<file path="config.mk">
export PLATFORM = asap7
export DESIGN_NAME = change_dispenser_flat
export DESIGN_NICKNAME = d
export VERILOG_FILES = /design/src/rtl/vend_pkg.sv /design/src/rtl/change_dispenser_if.sv /design/src/rtl/vend_req_fifo.sv /design/src/rtl/change_dispenser.sv /design/src/flat_wrapper.sv
export SDC_FILE = /design/constraint.sdc
export NUM_CORES = 1
export LEC_CHECK = 0
export BUFFER_PORTS_ARGS = -buffer_cell BUFx2_ASAP7_75t_R
export CORE_ASPECT_RATIO = 0.7
export CORE_UTILIZATION = 60
export CORNER = BC
export CTS_CLUSTER_SIZE = 8
export DETAILED_ROUTE_END_ITERATION = 12
export PLACE_DENSITY_LB_ADDON = 0.08
export SKIP_CTS_REPAIR_TIMING = 1
export SYNTH_ARGS = -nofsm -noshare
export SYNTH_HDL_FRONTEND = slang
export SYNTH_SLANG_ARGS = --single-unit
</file>
<file path="constraint.sdc">
# times in ps, capacitances in fF
create_clock -name clk_i -period 316 [get_ports clk_i]
set_clock_uncertainty 5 [all_clocks]
set_input_delay 15.8 -clock clk_i [delete_from_list [all_inputs] [get_ports clk_i]]
set_output_delay 15.8 -clock clk_i [all_outputs]
set_load 3 [all_outputs]
</file>
<file path="src/rtl/vend_pkg.sv">
// Shared types and constants for the vending machine back-end: change width,
// coin values (in nickels), dispenser FSM states and small helpers.
package vend_pkg;

  localparam int unsigned CHG_W = 3;

  localparam logic [CHG_W-1:0] NICKEL     = 3'd1;
  localparam logic [CHG_W-1:0] DIME       = 3'd2;
  localparam logic [CHG_W-1:0] MAX_CHANGE = 3'd4;

  typedef enum logic [2:0] {
    ST_IDLE,
    ST_SODA_REQ,
    ST_SODA_REL,
    ST_COIN_SEL,
    ST_COIN_REQ,
    ST_COIN_REL
  } disp_state_e;

  typedef enum logic {
    COIN_NICKEL,
    COIN_DIME
  } coin_e;

  function automatic logic [CHG_W-1:0] sat_change(input logic [CHG_W-1:0] c);
    return (c > MAX_CHANGE) ? MAX_CHANGE : c;
  endfunction

  function automatic logic [CHG_W-1:0] coin_value(input coin_e c);
    return (c == COIN_DIME) ? DIME : NICKEL;
  endfunction

endpackage

</file>
<file path="src/rtl/change_dispenser_if.sv">
// Bundle of the vend strobe, hopper/motor handshakes and status flags.
// master = coin FSM / hopper side, slave = change_dispenser.
interface change_dispenser_if;
  import vend_pkg::*;

  logic             soda_i;
  logic [CHG_W-1:0] change_i;
  logic             soda_ack_i;
  logic             dime_ack_i;
  logic             nickel_ack_i;
  logic             dime_empty_i;
  logic             nickel_empty_i;
  logic             soda_req_o;
  logic             dime_req_o;
  logic             nickel_req_o;
  logic             busy_o;
  logic             ovf_o;
  logic             err_o;

  modport master (
    output soda_i, change_i, soda_ack_i, dime_ack_i, nickel_ack_i,
           dime_empty_i, nickel_empty_i,
    input  soda_req_o, dime_req_o, nickel_req_o, busy_o, ovf_o, err_o
  );

  modport slave (
    input  soda_i, change_i, soda_ack_i, dime_ack_i, nickel_ack_i,
           dime_empty_i, nickel_empty_i,
    output soda_req_o, dime_req_o, nickel_req_o, busy_o, ovf_o, err_o
  );

endinterface

</file>
<file path="src/rtl/vend_req_fifo.sv">
// Small synchronous FIFO of pending vend requests (change owed per vend).
// Pointers carry an extra wrap bit to tell full from empty.
module vend_req_fifo
  import vend_pkg::*;
#(
  parameter int unsigned DEPTH = 2,
  parameter int unsigned WIDTH = CHG_W
) (
  input  logic             clk_i,
  input  logic             rst_ni,
  input  logic             push,
  input  logic             pop,
  input  logic [WIDTH-1:0] din,
  output logic [WIDTH-1:0] dout,
  output logic             full,
  output logic             empty
);

  localparam int unsigned AW = $clog2(DEPTH);
  localparam int unsigned PW = AW + 1;

  logic [PW-1:0]    wr_ptr_q, wr_ptr_d;
  logic [PW-1:0]    rd_ptr_q, rd_ptr_d;
  logic [WIDTH-1:0] mem_q [DEPTH];
  logic [WIDTH-1:0] mem_d [DEPTH];
  logic             do_push;
  logic             do_pop;

  assign empty = (wr_ptr_q == rd_ptr_q);
  assign full  = (wr_ptr_q[AW] != rd_ptr_q[AW]) &&
                 (wr_ptr_q[AW-1:0] == rd_ptr_q[AW-1:0]);
  assign dout  = mem_q[rd_ptr_q[AW-1:0]];

  assign do_push = push && !full;
  assign do_pop  = pop && !empty;

  always_comb begin
    wr_ptr_d = wr_ptr_q;
    rd_ptr_d = rd_ptr_q;
    mem_d    = mem_q;
    if (do_push) begin
      mem_d[wr_ptr_q[AW-1:0]] = din;
      wr_ptr_d = wr_ptr_q + PW'(1);
    end
    if (do_pop) begin
      rd_ptr_d = rd_ptr_q + PW'(1);
    end
  end

  always_ff @(posedge clk_i or negedge rst_ni) begin
    if (!rst_ni) begin
      wr_ptr_q <= '0;
      rd_ptr_q <= '0;
      for (int unsigned i = 0; i < DEPTH; i++) begin
        mem_q[i] <= '0;
      end
    end else begin
      wr_ptr_q <= wr_ptr_d;
      rd_ptr_q <= rd_ptr_d;
      mem_q    <= mem_d;
    end
  end

endmodule

</file>
<file path="src/rtl/change_dispenser.sv">
// Vending back-end: queues vend strobes and pays soda plus change through
// 4-phase req/ack handshakes, dimes first, nickels as fallback.
module change_dispenser
  import vend_pkg::*;
#(
  parameter int unsigned DEPTH = 2
) (
  input  logic                clk_i,
  input  logic                rst_ni,
  change_dispenser_if.slave   bus
);

  disp_state_e      state_q, state_d;
  coin_e            coin_q, coin_d;
  logic [CHG_W-1:0] owed_q, owed_d;
  logic             ovf_q, ovf_d;
  logic             err_q, err_d;
  logic             soda_req_q, soda_req_d;
  logic             dime_req_q, dime_req_d;
  logic             nickel_req_q, nickel_req_d;

  logic             fifo_pop;
  logic             fifo_full;
  logic             fifo_empty;
  logic [CHG_W-1:0] fifo_dout;
  logic             coin_ack;

  vend_req_fifo #(
    .DEPTH (DEPTH),
    .WIDTH (CHG_W)
  ) u_fifo (
    .clk_i  (clk_i),
    .rst_ni (rst_ni),
    .push   (bus.soda_i),
    .pop    (fifo_pop),
    .din    (sat_change(bus.change_i)),
    .dout   (fifo_dout),
    .full   (fifo_full),
    .empty  (fifo_empty)
  );

  // Only the selected hopper's ack advances the handshake.
  assign coin_ack = (coin_q == COIN_DIME) ? bus.dime_ack_i : bus.nickel_ack_i;

  always_comb begin
    state_d  = state_q;
    coin_d   = coin_q;
    owed_d   = owed_q;
    err_d    = err_q;
    ovf_d    = ovf_q | (bus.soda_i & fifo_full);
    fifo_pop = 1'b0;

    unique case (state_q)
      ST_IDLE: begin
        if (!fifo_empty) begin
          fifo_pop = 1'b1;
          owed_d   = fifo_dout;
          state_d  = ST_SODA_REQ;
        end
      end
      ST_SODA_REQ: begin
        if (bus.soda_ack_i) state_d = ST_SODA_REL;
      end
      ST_SODA_REL: begin
        if (!bus.soda_ack_i) state_d = ST_COIN_SEL;
      end
      ST_COIN_SEL: begin
        if (owed_q == '0) begin
          state_d = ST_IDLE;
        end else if ((owed_q >= DIME) && !bus.dime_empty_i) begin
          coin_d  = COIN_DIME;
          state_d = ST_COIN_REQ;
        end else if (!bus.nickel_empty_i) begin
          coin_d  = COIN_NICKEL;
          state_d = ST_COIN_REQ;
        end else begin
          err_d   = 1'b1;
          owed_d  = '0;
          state_d = ST_IDLE;
        end
      end
      ST_COIN_REQ: begin
        if (coin_ack) begin
          owed_d  = owed_q - coin_value(coin_q);
          state_d = ST_COIN_REL;
        end
      end
      ST_COIN_REL: begin
        if (!coin_ack) state_d = ST_COIN_SEL;
      end
      default: state_d = ST_IDLE;
    endcase

    // Reqs are registered copies of the next-state decode, so they rise on
    // entry to a REQ state and fall the cycle after the ack is seen.
    soda_req_d   = (state_d == ST_SODA_REQ);
    dime_req_d   = (state_d == ST_COIN_REQ) && (coin_d == COIN_DIME);
    nickel_req_d = (state_d == ST_COIN_REQ) && (coin_d == COIN_NICKEL);
  end

  always_ff @(posedge clk_i or negedge rst_ni) begin
    if (!rst_ni) begin
      state_q      <= ST_IDLE;
      coin_q       <= COIN_NICKEL;
      owed_q       <= '0;
      ovf_q        <= 1'b0;
      err_q        <= 1'b0;
      soda_req_q   <= 1'b0;
      dime_req_q   <= 1'b0;
      nickel_req_q <= 1'b0;
    end else begin
      state_q      <= state_d;
      coin_q       <= coin_d;
      owed_q       <= owed_d;
      ovf_q        <= ovf_d;
      err_q        <= err_d;
      soda_req_q   <= soda_req_d;
      dime_req_q   <= dime_req_d;
      nickel_req_q <= nickel_req_d;
    end
  end

  assign bus.soda_req_o   = soda_req_q;
  assign bus.dime_req_o   = dime_req_q;
  assign bus.nickel_req_o = nickel_req_q;
  assign bus.busy_o       = (state_q != ST_IDLE) || !fifo_empty;
  assign bus.ovf_o        = ovf_q;
  assign bus.err_o        = err_q;

endmodule

</file>
<file path="src/flat_wrapper.sv">
// flat-port wrapper written by rule: the top's interface ports become plain ports
module change_dispenser_flat import vend_pkg::*;
#(
  parameter int unsigned DEPTH = 2
)
  (clk_i, rst_ni, bus_soda_i, bus_change_i, bus_soda_ack_i, bus_dime_ack_i, bus_nickel_ack_i, bus_dime_empty_i, bus_nickel_empty_i, bus_soda_req_o, bus_dime_req_o, bus_nickel_req_o, bus_busy_o, bus_ovf_o, bus_err_o);
  change_dispenser_if bus_i ();
  input  logic clk_i;
  input  logic rst_ni;
  input wire logic [$bits(bus_i.soda_i)-1:0] bus_soda_i;
  input wire logic [$bits(bus_i.change_i)-1:0] bus_change_i;
  input wire logic [$bits(bus_i.soda_ack_i)-1:0] bus_soda_ack_i;
  input wire logic [$bits(bus_i.dime_ack_i)-1:0] bus_dime_ack_i;
  input wire logic [$bits(bus_i.nickel_ack_i)-1:0] bus_nickel_ack_i;
  input wire logic [$bits(bus_i.dime_empty_i)-1:0] bus_dime_empty_i;
  input wire logic [$bits(bus_i.nickel_empty_i)-1:0] bus_nickel_empty_i;
  output wire logic [$bits(bus_i.soda_req_o)-1:0] bus_soda_req_o;
  output wire logic [$bits(bus_i.dime_req_o)-1:0] bus_dime_req_o;
  output wire logic [$bits(bus_i.nickel_req_o)-1:0] bus_nickel_req_o;
  output wire logic [$bits(bus_i.busy_o)-1:0] bus_busy_o;
  output wire logic [$bits(bus_i.ovf_o)-1:0] bus_ovf_o;
  output wire logic [$bits(bus_i.err_o)-1:0] bus_err_o;
  assign bus_i.soda_i = bus_soda_i;
  assign bus_i.change_i = bus_change_i;
  assign bus_i.soda_ack_i = bus_soda_ack_i;
  assign bus_i.dime_ack_i = bus_dime_ack_i;
  assign bus_i.nickel_ack_i = bus_nickel_ack_i;
  assign bus_i.dime_empty_i = bus_dime_empty_i;
  assign bus_i.nickel_empty_i = bus_nickel_empty_i;
  assign bus_soda_req_o = bus_i.soda_req_o;
  assign bus_dime_req_o = bus_i.dime_req_o;
  assign bus_nickel_req_o = bus_i.nickel_req_o;
  assign bus_busy_o = bus_i.busy_o;
  assign bus_ovf_o = bus_i.ovf_o;
  assign bus_err_o = bus_i.err_o;
  change_dispenser #(.DEPTH(DEPTH)) u_core (.clk_i(clk_i), .rst_ni(rst_ni), .bus(bus_i));
endmodule
</file>
==> results of run 1 <==
==> worst register-to-register path, stage by stage (launching register included) <==
cell and delay [ps]:
DFFASRHQNx1 72, NAND2x2 23, NOR2x1 22, AO32x2 43, OR3x1 25, AO22x2 19
==> flip-flops by register name (all words and copies together), names as in the netlist <==
| name | count |
|---|---|
| u_core.coin_q | 1 |
| u_core.state_q | 3 |
| u_core.u_fifo.wr_ptr_q | 2 |
| u_core.u_fifo.mem_q | 6 |
| u_core.owed_q | 3 |
| u_core.bus.dime_req_o | 1 |
| u_core.u_fifo.rd_ptr_q | 2 |
| u_core.bus.nickel_req_o | 1 |
| u_core.bus.err_o | 1 |
| u_core.bus.ovf_o | 1 |
| u_core.bus.soda_req_o | 1 |
==> per-layer routing <==
metal  vias to the layer above  wire [um]
M1                         508          -
M2                         730        126
M3                          83        148
M4                          17         34
M5                           0         13
M6                           0          0
M7                           -          0
==> layout make-up <==
class                      instances  share of cell area
multi-input combinational         89              0.4146
sequential                        22              0.3729
timing repair buffer              23             0.07497
tap                               34             0.04433
tie                               22             0.04302
inverter                          18             0.04042
clock buffer                       3            0.009778
==> stage by stage <==
stage / setup slack [ps] / cells / area [um^2]
5_1_grt: 100.8 / 211 / 22.37
6_report: 107.5 / 211 / 22.37
3_3_place_gp: 118.1 / 201 / 21.64
2_1_floorplan: 144.6 / 156 / 20.09
4_1_cts: 107.7 / 204 / 21.86
3_5_place_dp: 111.2 / 201 / 21.64
==> how the worst max path moves through the flow <==
stage	startpoint	endpoint	slack, ps
3_3_place_gp	u_core.state_q[0]$_DFF_PN0_	u_core.owed_q[0]$_DFFE_PN0P_	118
4_1_cts	u_core.state_q[0]$_DFF_PN0_	u_core.owed_q[0]$_DFFE_PN0P_	108
5_1_grt	u_core.state_q[0]$_DFF_PN0_	u_core.owed_q[0]$_DFFE_PN0P_	101
2_1_floorplan	u_core.state_q[2]$_DFF_PN0_	u_core.owed_q[0]$_DFFE_PN0P_	145
3_5_place_dp	u_core.state_q[0]$_DFF_PN0_	u_core.owed_q[0]$_DFFE_PN0P_	111
6_report	u_core.state_q[0]$_DFF_PN0_	u_core.owed_q[1]$_DFFE_PN0P_	108
==> report_power, final <==
group,switching (mW),internal (mW)
clock network,0.0302,0.0131
registers,0.0623,0.164
logic,0.167,0.201
total,0.260,0.378
==> cells by family after synthesis <==
family                 share of synthesized area
flip-flops                                0.4350
other                                   0.002281
XOR/XNOR                                 0.06692
AO/OA/AOI/OAI                             0.1833
buffers and inverters                    0.07909
AND/OR/NAND/NOR                           0.2335
==> layout by cell type (no fill, tap or decap), types with 2 or more instances in the layout <==
master	netlist	final
DFFASRHQNx1	22	22
OR2x2	3	3
INVx1	14	14
NAND2x1	11	11
AND2x2	7	7
OR3x1	5	5
TIEHIx1	1	22
XNOR2x2	7	7
INVx2	2	2
AOI21x1	3	3
NOR2x1	11	11
OR3x4	2	2
OAI21x1	2	2
AO22x1	2	2
OA211x2	3	3
AND3x2	2	2
AO22x2	2	2
AND3x1	6	6
AO21x1	10	10
OA21x2	5	5
BUFx2	0	26
AO32x2	2	2
AO32x1	2	2
==> results.json, run 1 <==
{
  "use_m3": 0.1398,
  "max_slew_margin": 0.7643,
  "cts_buffers": 3,
  "worstHoldStart": "bus_change_i[2]",
  "routed_wl_um": 322,
  "setup_viol": 0,
  "cp_cell_sequence": "NAND2x2 -> NOR2x1 -> AO32x2 -> OR3x1 -> AO22x2",
  "hold_depth": 3,
  "synth_commonest_cells": "DFFASRHQNx1, INVx1, NAND2x1, NOR2x1, AO21x1",
  "ys_warn_count": 1,
  "critPathRequiredTime_ps": 344,
  "ys_ff_latch": 22,
  "synthCells": 135,
  "drive_gt1_frac": 0.3729,
  "io_pins": 17,
  "cts_tree": "built",
  "yosysTopAreaCell": "DFFASRHQNx1",
  "synth_area_per_cell_um2": 0.1420,
  "grt_start_max_net_pins": 23,
  "worstHoldEndpoint": "u_core.u_fifo.mem_q[2]$_DFFE_PN0P_",
  "cts-root-buf": "BUFx2",
  "rsz0062_at_grt": "false",
  "drt-initial-drc-count": 25,
  "synth_ff_type": "DFFASRHQNx1",
  "chipWidth_um": 8.756,
  "vias": 1338,
  "tightestPinTransition_ps": 75.44,
  "hold_viol": 0,
  "start_kind": "flop",
  "timing.rr.end": "u_core.owed_q[1]$_DFFE_PN0P_",
  "rrSetupSlack_ps": 108,
  "syn2layout_area_growth_pct": 16.65,
  "first_pass_iters": 2,
  "finalSetupTns_ps": 0,
  "grt_pass1_wl_um": 524,
  "status": "completed",
  "irDropWorstVdd_uv": 5456,
  "grt.busiest_layer": "M2",
  "postRouteAntennaNets": 0,
  "cp-end-kind": "flop",
  "hp-class": "in2reg",
  "post-route-min-period_ps": 208.5,
  "clk_latency_ps": 35,
  "start_util": 0.6238,
  "coreArea_um2": 30.73,
  "place.gp.congestion": 0.4920,
  "fillerInstances": 172,
  "crit_buf_inv": 0,
  "clkTransAtPathRegs_ps": 27,
  "reg2reg_depth": 5,
  "hold_slack_ps": 0.1148,
  "p_total_uw": 637.7,
  "timing.final.crit_share": 0.6597,
  "p_per_area_nw_per_um2": 28510,
  "htreeDepth": 1,
  "path_depth": 5,
  "synth.top_cell.area_share": 0.4350,
  "slowest_delay_ps": 72,
  "yosysSeqAreaShare": 0.4350,
  "critPathMaxFanout": 10,
  "route.detailed.drc": 0,
  "slowest_stage": "DFFASRHQNx1",
  "post-route-util": 0.7277,
  "path_class": "reg2reg",
  "grt-ovfl-total": 0,
  "r2r-start": "u_core.state_q[0]$_DFF_PN0_",
  "clock_path_buffers": 2,
  "async_flop_share": 1.000,
  "die_height_um": 6.729,
  "multiInputGateArea_um2": 9.273,
  "vias_per_cell": 6.341,
  "wl_per_cell_um": 1.526,
  "use_m4": 0.02451,
  "dieArea_um2": 58.92,
  "leakagePower_nw": 11.50,
  "maxSlewViolCount": 0,
  "grt_pass1_vias": 1184,
  "yosysMostFrequentCell": "DFFASRHQNx1",
  "synth_area_um2": 19.17,
  "crit_family": "flip-flops",
  "row_count": 17,
  "cp.arrival_ps": 237,
  "n_antenna_cell": 0,
  "yosys-top-cells-area": "DFFASRHQNx1, XNOR2x2, NAND2x1, NOR2x1, AO21x1",
  "cap_violations": 0,
  "regArea_um2": 8.340,
  "groute.usage.overall": 0.07122,
  "gr-usage-m2": 0.1661,
  "fmax_mhz": 4797,
  "dp_hpwl_um": 249.4,
  "clock-sinks": 22,
  "io_buffers": 16,
  "final_nets": 190,
  "ys_types": 30
}
No activity file was read; power rests on OpenSTA's default activity.
==> inputs of run 2 (changes only) <==
--- a/config.mk
+++ b/config.mk
@@ -7,7 +7,7 @@
 export LEC_CHECK = 0
 export BUFFER_PORTS_ARGS = -buffer_cell BUFx2_ASAP7_75t_R
 export CORE_ASPECT_RATIO = 0.7
-export CORE_UTILIZATION = 60
+export CORE_UTILIZATION = 52
 export CORNER = BC
 export CTS_CLUSTER_SIZE = 8
 export DETAILED_ROUTE_END_ITERATION = 12
==> constraint.sdc (replaced) <==
# times in ps, capacitances in fF
create_clock -name clk_i -period 170 [get_ports clk_i]
set_clock_uncertainty 5 [all_clocks]
set_input_delay 8.5 -clock clk_i [delete_from_list [all_inputs] [get_ports clk_i]]
set_output_delay 8.5 -clock clk_i [all_outputs]
set_load 3 [all_outputs]
==> run 2 against run 1 <==
  * The run now ends with setup timing unresolved
  * Sequential share of layout area is 5.4 points lower
  * Cell count is 17% higher
  * Non-clock buffer count is 33 higher
  * Sequential power is 60% higher
  * Clock power grew to 2.5 times the previous value
  * Register-to-register slack worse by 120 ps
  * Die area is 11% higher
  * Utilization is 2.0 points higher
  * Combinational power grew to 2.7 times the previous value
==> results.json, run 2 (synthesis results as in run 1) <==
{
  "worstHoldEndpoint": "u_core.bus.ovf_o$_DFF_PN0_",
  "post-route-util": 0.7481,
  "largest_reg_flops": 6,
  "htreeDepth": 1,
  "cp_cell_sequence": "XNOR2x2 -> NAND2x2 -> BUFx3 -> OR3x1 -> BUFx3",
  "p_comb_frac": 0.676,
  "drive_gt1_frac": 0.4882,
  "dp_hpwl_um": 261.6,
  "die_height_um": 7.080,
  "irDropWorstVdd_uv": 11700,
  "path_class": "reg2out",
  "hp-class": "in2reg",
  "cts-root-buf": "BUFx2",
  "largest_register": "u_core.u_fifo.mem_q",
  "fillerInstances": 185,
  "internal_power_uw": 906.2,
  "r2r-start": "u_core.state_q[1]$_DFF_PN0_",
  "rrSetupSlack_ps": -14,
  "final_nets": 223,
  "place.gp.congestion": 0.5096,
  "slowest_delay_ps": 53,
  "timing.final.crit_share": 1.103,
  "grt_start_max_net_pins": 23,
  "row_count": 18,
  "postRouteAntennaNets": 0,
  "dieArea_um2": 65.54,
  "syn2layout_area_growth_pct": 36.20,
  "path_common_cell": "BUFx3",
  "coreArea_um2": 34.90,
  "first_pass_iters": 3,
  "leakagePower_nw": 15.12,
  "setup_viol": 13,
  "chipWidth_um": 9.257,
  "vias_per_cell": 5.761,
  "maxSlewViolCount": 0,
  "cts_buffers": 3,
  "wirelength_m2_um": 144,
  "slowest_stage": "DFFASRHQNx1",
  "fin_ws_ps": -17.46,
  "fmax_mhz": 5334,
  "wl_per_cell_um": 1.474,
  "switching_share": 0.3768,
  "cp.arrival_ps": 174,
  "route.detailed.drc": 0,
  "drt-initial-drc-count": 29,
  "m4_wirelength_um": 27,
  "seqPwrFrac": 0.249,
  "max_slew_margin": 0.7712,
  "io_buffers": 16,
  "p_per_area_nw_per_um2": 55690,
  "grt-ovfl-total": 0,
  "start_util": 0.5493,
  "start_kind": "flop",
  "tightestPinTransition_ps": 73.21,
  "violations": "setup timing",
  "cp-end-kind": "output pin",
  "hold_viol": 0,
  "clkTransAtPathRegs_ps": 27,
  "layout_common_cells": "BUFx2, BUFx3, DFFASRHQNx1, TIEHIx1, INVx1",
  "rsz0062_at_grt": "true",
  "status": "complete, but fails checks",
  "pre_cts_ws_ps": -4.457,
  "cts_tree": "built",
  "grt_pass1_wl_um": 538,
  "hold_depth": 4,
  "reg2reg_depth": 7,
  "grt_pass1_vias": 1244,
  "p_sw_uw": 548.0,
  "crit_buf_inv": 2,
  "vias": 1423,
  "largest_registers": "u_core.u_fifo.mem_q x6, u_core.owed_q x3, u_core.state_q x3",
  "io_pins": 17,
  "crit_family": "flip-flops",
  "worstHoldStart": "bus_soda_i",
  "groute.usage.overall": 0.06508,
  "routed_wl_um": 364,
  "clk_latency_ps": 35,
  "clkPwrFrac": 0.075,
  "path_depth": 5,
  "final_common_cell": "BUFx2",
  "timing.rr.end": "u_core.bus.dime_req_o$_DFF_PN0_",
  "critPathRequiredTime_ps": 157,
  "cap_violations": 0,
  "clock_path_buffers": 2,
  "post-route-min-period_ps": 187.5,
  "clock-sinks": 22,
  "route.m3.wl_um": 183,
  "n_antenna_cell": 0,
  "critPathMaxFanout": 3,
  "finalSetupTns_ps": -96.54
}
## run 2: per-stage QoR
stage                     std cells  hold slack [ps]  total power, mW  area [um^2]
final                           247            4.491            1.454        26.11
after floorplan                 156           -13.40            1.062        20.15
after CTS                       225           -26.45            1.337        23.90
after global routing            247            3.054            1.501        26.11
after detailed placement        221            15.08            1.228        23.50
after global placement          221            14.87            1.217        23.50
## run 2: routing by layer
metal	GRT usage	up-vias	share of wire
M2	0.1418	776	0.40
M6	0	0	0
M5	0.02078	0	0.025
M4	0.02284	13	0.074
M1	-	575	-
M7	0	-	0
M3	0.1332	59	0.50
## run 2: power by group through the flow
stage	combinational, mW	sequential (mW)	clock, mW
2_1_floorplan	0.698	0.364	0
3_3_place_gp	0.849	0.368	0
3_5_place_dp	0.860	0.369	0
4_1_cts	0.862	0.363	0.112
5_1_grt	1.02	0.367	0.116
6_report	0.983	0.362	0.109
## run 2: how the worst max path moves through the flow
stage                                         to  slack, ps                                   from
floorplan           u_core.owed_q[0]$_DFFE_PN0P_         -1            u_core.state_q[2]$_DFF_PN0_
global route                          bus_busy_o        -23  u_core.u_fifo.rd_ptr_q[0]$_DFFE_PN0P_
detailed placement  u_core.owed_q[0]$_DFFE_PN0P_         -4            u_core.state_q[2]$_DFF_PN0_
global placement    u_core.owed_q[1]$_DFFE_PN0P_       -0.5            u_core.state_q[2]$_DFF_PN0_
finish                                bus_busy_o        -17  u_core.u_fifo.rd_ptr_q[0]$_DFFE_PN0P_
CTS                                   bus_busy_o        -24  u_core.u_fifo.wr_ptr_q[1]$_DFFE_PN0P_
## run 2: area by class of cell
class | instances | area (um^2) | area share
multi-input cells | 89 | 9.608 | 0.3680
flip-flops and latches | 22 | 8.340 | 0.3194
repair buffers | 56 | 4.841 | 0.1854
well taps | 36 | 1.050 | 0.04020
tie cells | 22 | 0.9623 | 0.03685
inverters | 18 | 0.9185 | 0.03518
clock buffers | 4 | 0.3937 | 0.01508
## run 2: tightest hold or removal path, stage by stage
cell    delay [ps]
BUFx2           10
BUFx2           13
BUFx2           13
AO21x1          15
==> inputs of run 3 (changes only) <==
--- a/config.mk
+++ b/config.mk
@@ -7,6 +7,7 @@
 export LEC_CHECK = 0
 export BUFFER_PORTS_ARGS = -buffer_cell BUFx2_ASAP7_75t_R
 export CORE_ASPECT_RATIO = 0.7
+export CORE_MARGIN = 2.5
 export CORE_UTILIZATION = 52
 export CORNER = BC
 export CTS_CLUSTER_SIZE = 8
==> run 3 against run 2 <==
  * The run still ends with setup timing unresolved
  * Die area up 89%
  * Cell area down 1.5%
  * Utilization down 1.1 points
  * Sequential share of layout area up 0.47 points
  * Clock power about the same
  * Register-to-register slack better by 3 ps
  * Combinational power down 0.8%
  * Global-route usage down 3.1 points
  * Sequential cell count unchanged
  * Critical endpoint unchanged
  * Highest routed layer unchanged
==> results.json, run 3 (synthesis results as in run 1) <==
{
  "fmax_mhz": 5410,
  "io_pins": 17,
  "switching_share": 0.3741,
  "start_kind": "flop",
  "cts_tree": "built",
  "groute.usage.overall": 0.03452,
  "grt_pass1_vias": 1243,
  "grt-ovfl-total": 0,
  "routed_wl_um": 372,
  "clk_latency_ps": 36,
  "grt_start_max_net_pins": 23,
  "drive_gt1_frac": 0.4810,
  "cts_buffers": 3,
  "critPathRequiredTime_ps": 157,
  "place.gp.congestion": 0.5137,
  "m4_wirelength_um": 34,
  "route.detailed.drc": 0,
  "regArea_um2": 8.340,
  "slowest_delay_ps": 53,
  "worstHoldEndpoint": "u_core.u_fifo.mem_q[4]$_DFFE_PN0P_",
  "wirelength_m2_um": 150,
  "finalSetupTns_ps": -118.0,
  "clkPwrFrac": 0.076,
  "start_util": 0.5493,
  "violations": "setup timing",
  "die_height_um": 10.08,
  "vias_per_cell": 5.915,
  "route.m3.wl_um": 165,
  "multiInputGateArea_um2": 9.448,
  "syn2layout_area_growth_pct": 34.22,
  "p_per_area_nw_per_um2": 56310,
  "hold_viol": 0,
  "r2r-start": "u_core.u_fifo.rd_ptr_q[1]$_DFFE_PN0P_",
  "rsz0062_at_grt": "true",
  "status": "complete, but fails checks",
  "largest_reg_flops": 6,
  "post-route-min-period_ps": 184.8,
  "irDropWorstVdd_uv": 11600,
  "final_nets": 222,
  "maxSlewViolCount": 0,
  "clock_path_buffers": 2,
  "pre_cts_ws_ps": -5.065,
  "p_sw_uw": 542.1,
  "vias": 1455,
  "tightestPinTransition_ps": 71.24,
  "io_buffers": 16,
  "worstHoldStart": "bus_change_i[1]",
  "largest_registers": "u_core.u_fifo.mem_q x6, u_core.owed_q x3, u_core.state_q x3",
  "p_comb_frac": 0.673,
  "postRouteAntennaNets": 0,
  "largest_register": "u_core.u_fifo.mem_q",
  "dp_cells": 221,
  "htreeDepth": 1,
  "chipWidth_um": 12.26,
  "timing.final.crit_share": 1.087,
  "fillerInstances": 196,
  "leakagePower_nw": 14.68,
  "hp-class": "in2reg",
  "final_common_cell": "BUFx2",
  "path_common_cell": "BUFx3",
  "rrSetupSlack_ps": -12,
  "dp_hpwl_um": 290.5,
  "dieArea_um2": 123.6,
  "fin_ws_ps": -14.84,
  "critPathMaxFanout": 3,
  "cp-end-kind": "output pin",
  "cts-root-buf": "BUFx2",
  "setup_viol": 15,
  "cp_cell_sequence": "XNOR2x2 -> NAND2x2 -> BUFx3 -> OR3x1 -> BUFx3",
  "drt-initial-drc-count": 39,
  "grt_pass1_wl_um": 560,
  "coreArea_um2": 34.90,
  "layout.cells.non_filler": 246,
  "hold_depth": 5,
  "cp.arrival_ps": 171,
  "clock-sinks": 22,
  "reg2reg_depth": 6,
  "clkTransAtPathRegs_ps": 28,
  "slowest_stage": "DFFASRHQNx1",
  "first_pass_iters": 2,
  "n_antenna_cell": 0,
  "row_count": 18,
  "cap_violations": 0,
  "wl_per_cell_um": 1.512,
  "max_slew_margin": 0.7774,
  "layout_common_cells": "BUFx2, BUFx3, DFFASRHQNx1, TIEHIx1, INVx1",
  "path_class": "reg2out",
  "internal_power_uw": 907.0,
  "timing.rr.end": "u_core.u_fifo.mem_q[1]$_DFFE_PN0P_",
  "seqPwrFrac": 0.251
}
run 3: per-layer routing:
layer,up-vias,part of all wire,track usage
M6,0,0,0
M2,795,0.40,0.07823
M4,14,0.091,0.01479
M1,573,-,-
M3,73,0.44,0.06131
M5,0,0.056,0.01522
M7,-,0,0
run 3: final cells by class:
class / count / share of cell area
clock buffer: 4 / 0.01530
inverter: 18 / 0.03513
multi-input combinational: 89 / 0.3671
timing repair buffer: 55 / 0.1802
tie: 22 / 0.03739
sequential: 22 / 0.3241
tap: 36 / 0.04079
run 3: stage by stage:
stage               hold WS, ps  utilization  cell area (um^2)  total power, mW
floorplan                -13.40            -             20.15            1.062
global route              2.237       0.7373             25.73            1.493
finish                    2.581       0.7373             25.73            1.449
global placement          15.26       0.6734             23.50            1.220
CTS                      -27.26       0.6846             23.90            1.338
detailed placement        14.52       0.6734             23.50            1.229
run 3: worst max path at each step:
stage	cells past startpoint	start	to	slack (ps)
2_1_floorplan	6	u_core.state_q[2]$_DFF_PN0_	u_core.owed_q[0]$_DFFE_PN0P_	-1
5_1_grt	5	u_core.u_fifo.wr_ptr_q[0]$_DFFE_PN0P_	bus_busy_o	-19
4_1_cts	5	u_core.u_fifo.rd_ptr_q[1]$_DFFE_PN0P_	bus_busy_o	-26
3_5_place_dp	6	u_core.state_q[2]$_DFF_PN0_	u_core.owed_q[1]$_DFFE_PN0P_	-5
3_3_place_gp	6	u_core.state_q[2]$_DFF_PN0_	u_core.owed_q[1]$_DFFE_PN0P_	-0.6
6_report	5	u_core.u_fifo.rd_ptr_q[0]$_DFFE_PN0P_	bus_busy_o	-15
run 3: critical path, delay by kind of cell, from the launching register on:
kind,cells,cell delay (ps)
xor gates and xnor gates,1,28
buffers and inverters,2,29
DFF,1,53
and+or+nand+nor,2,25
run 3: power groups by stage:
stage / Combinational, mW / Clock (mW) / Sequential, mW
final: 0.975 / 0.110 / 0.364
after detailed placement: 0.858 / 0 / 0.371
after global placement: 0.851 / 0 / 0.369
after CTS: 0.861 / 0.112 / 0.365
after floorplan: 0.698 / 0 / 0.364
after global routing: 1.01 / 0.116 / 0.368
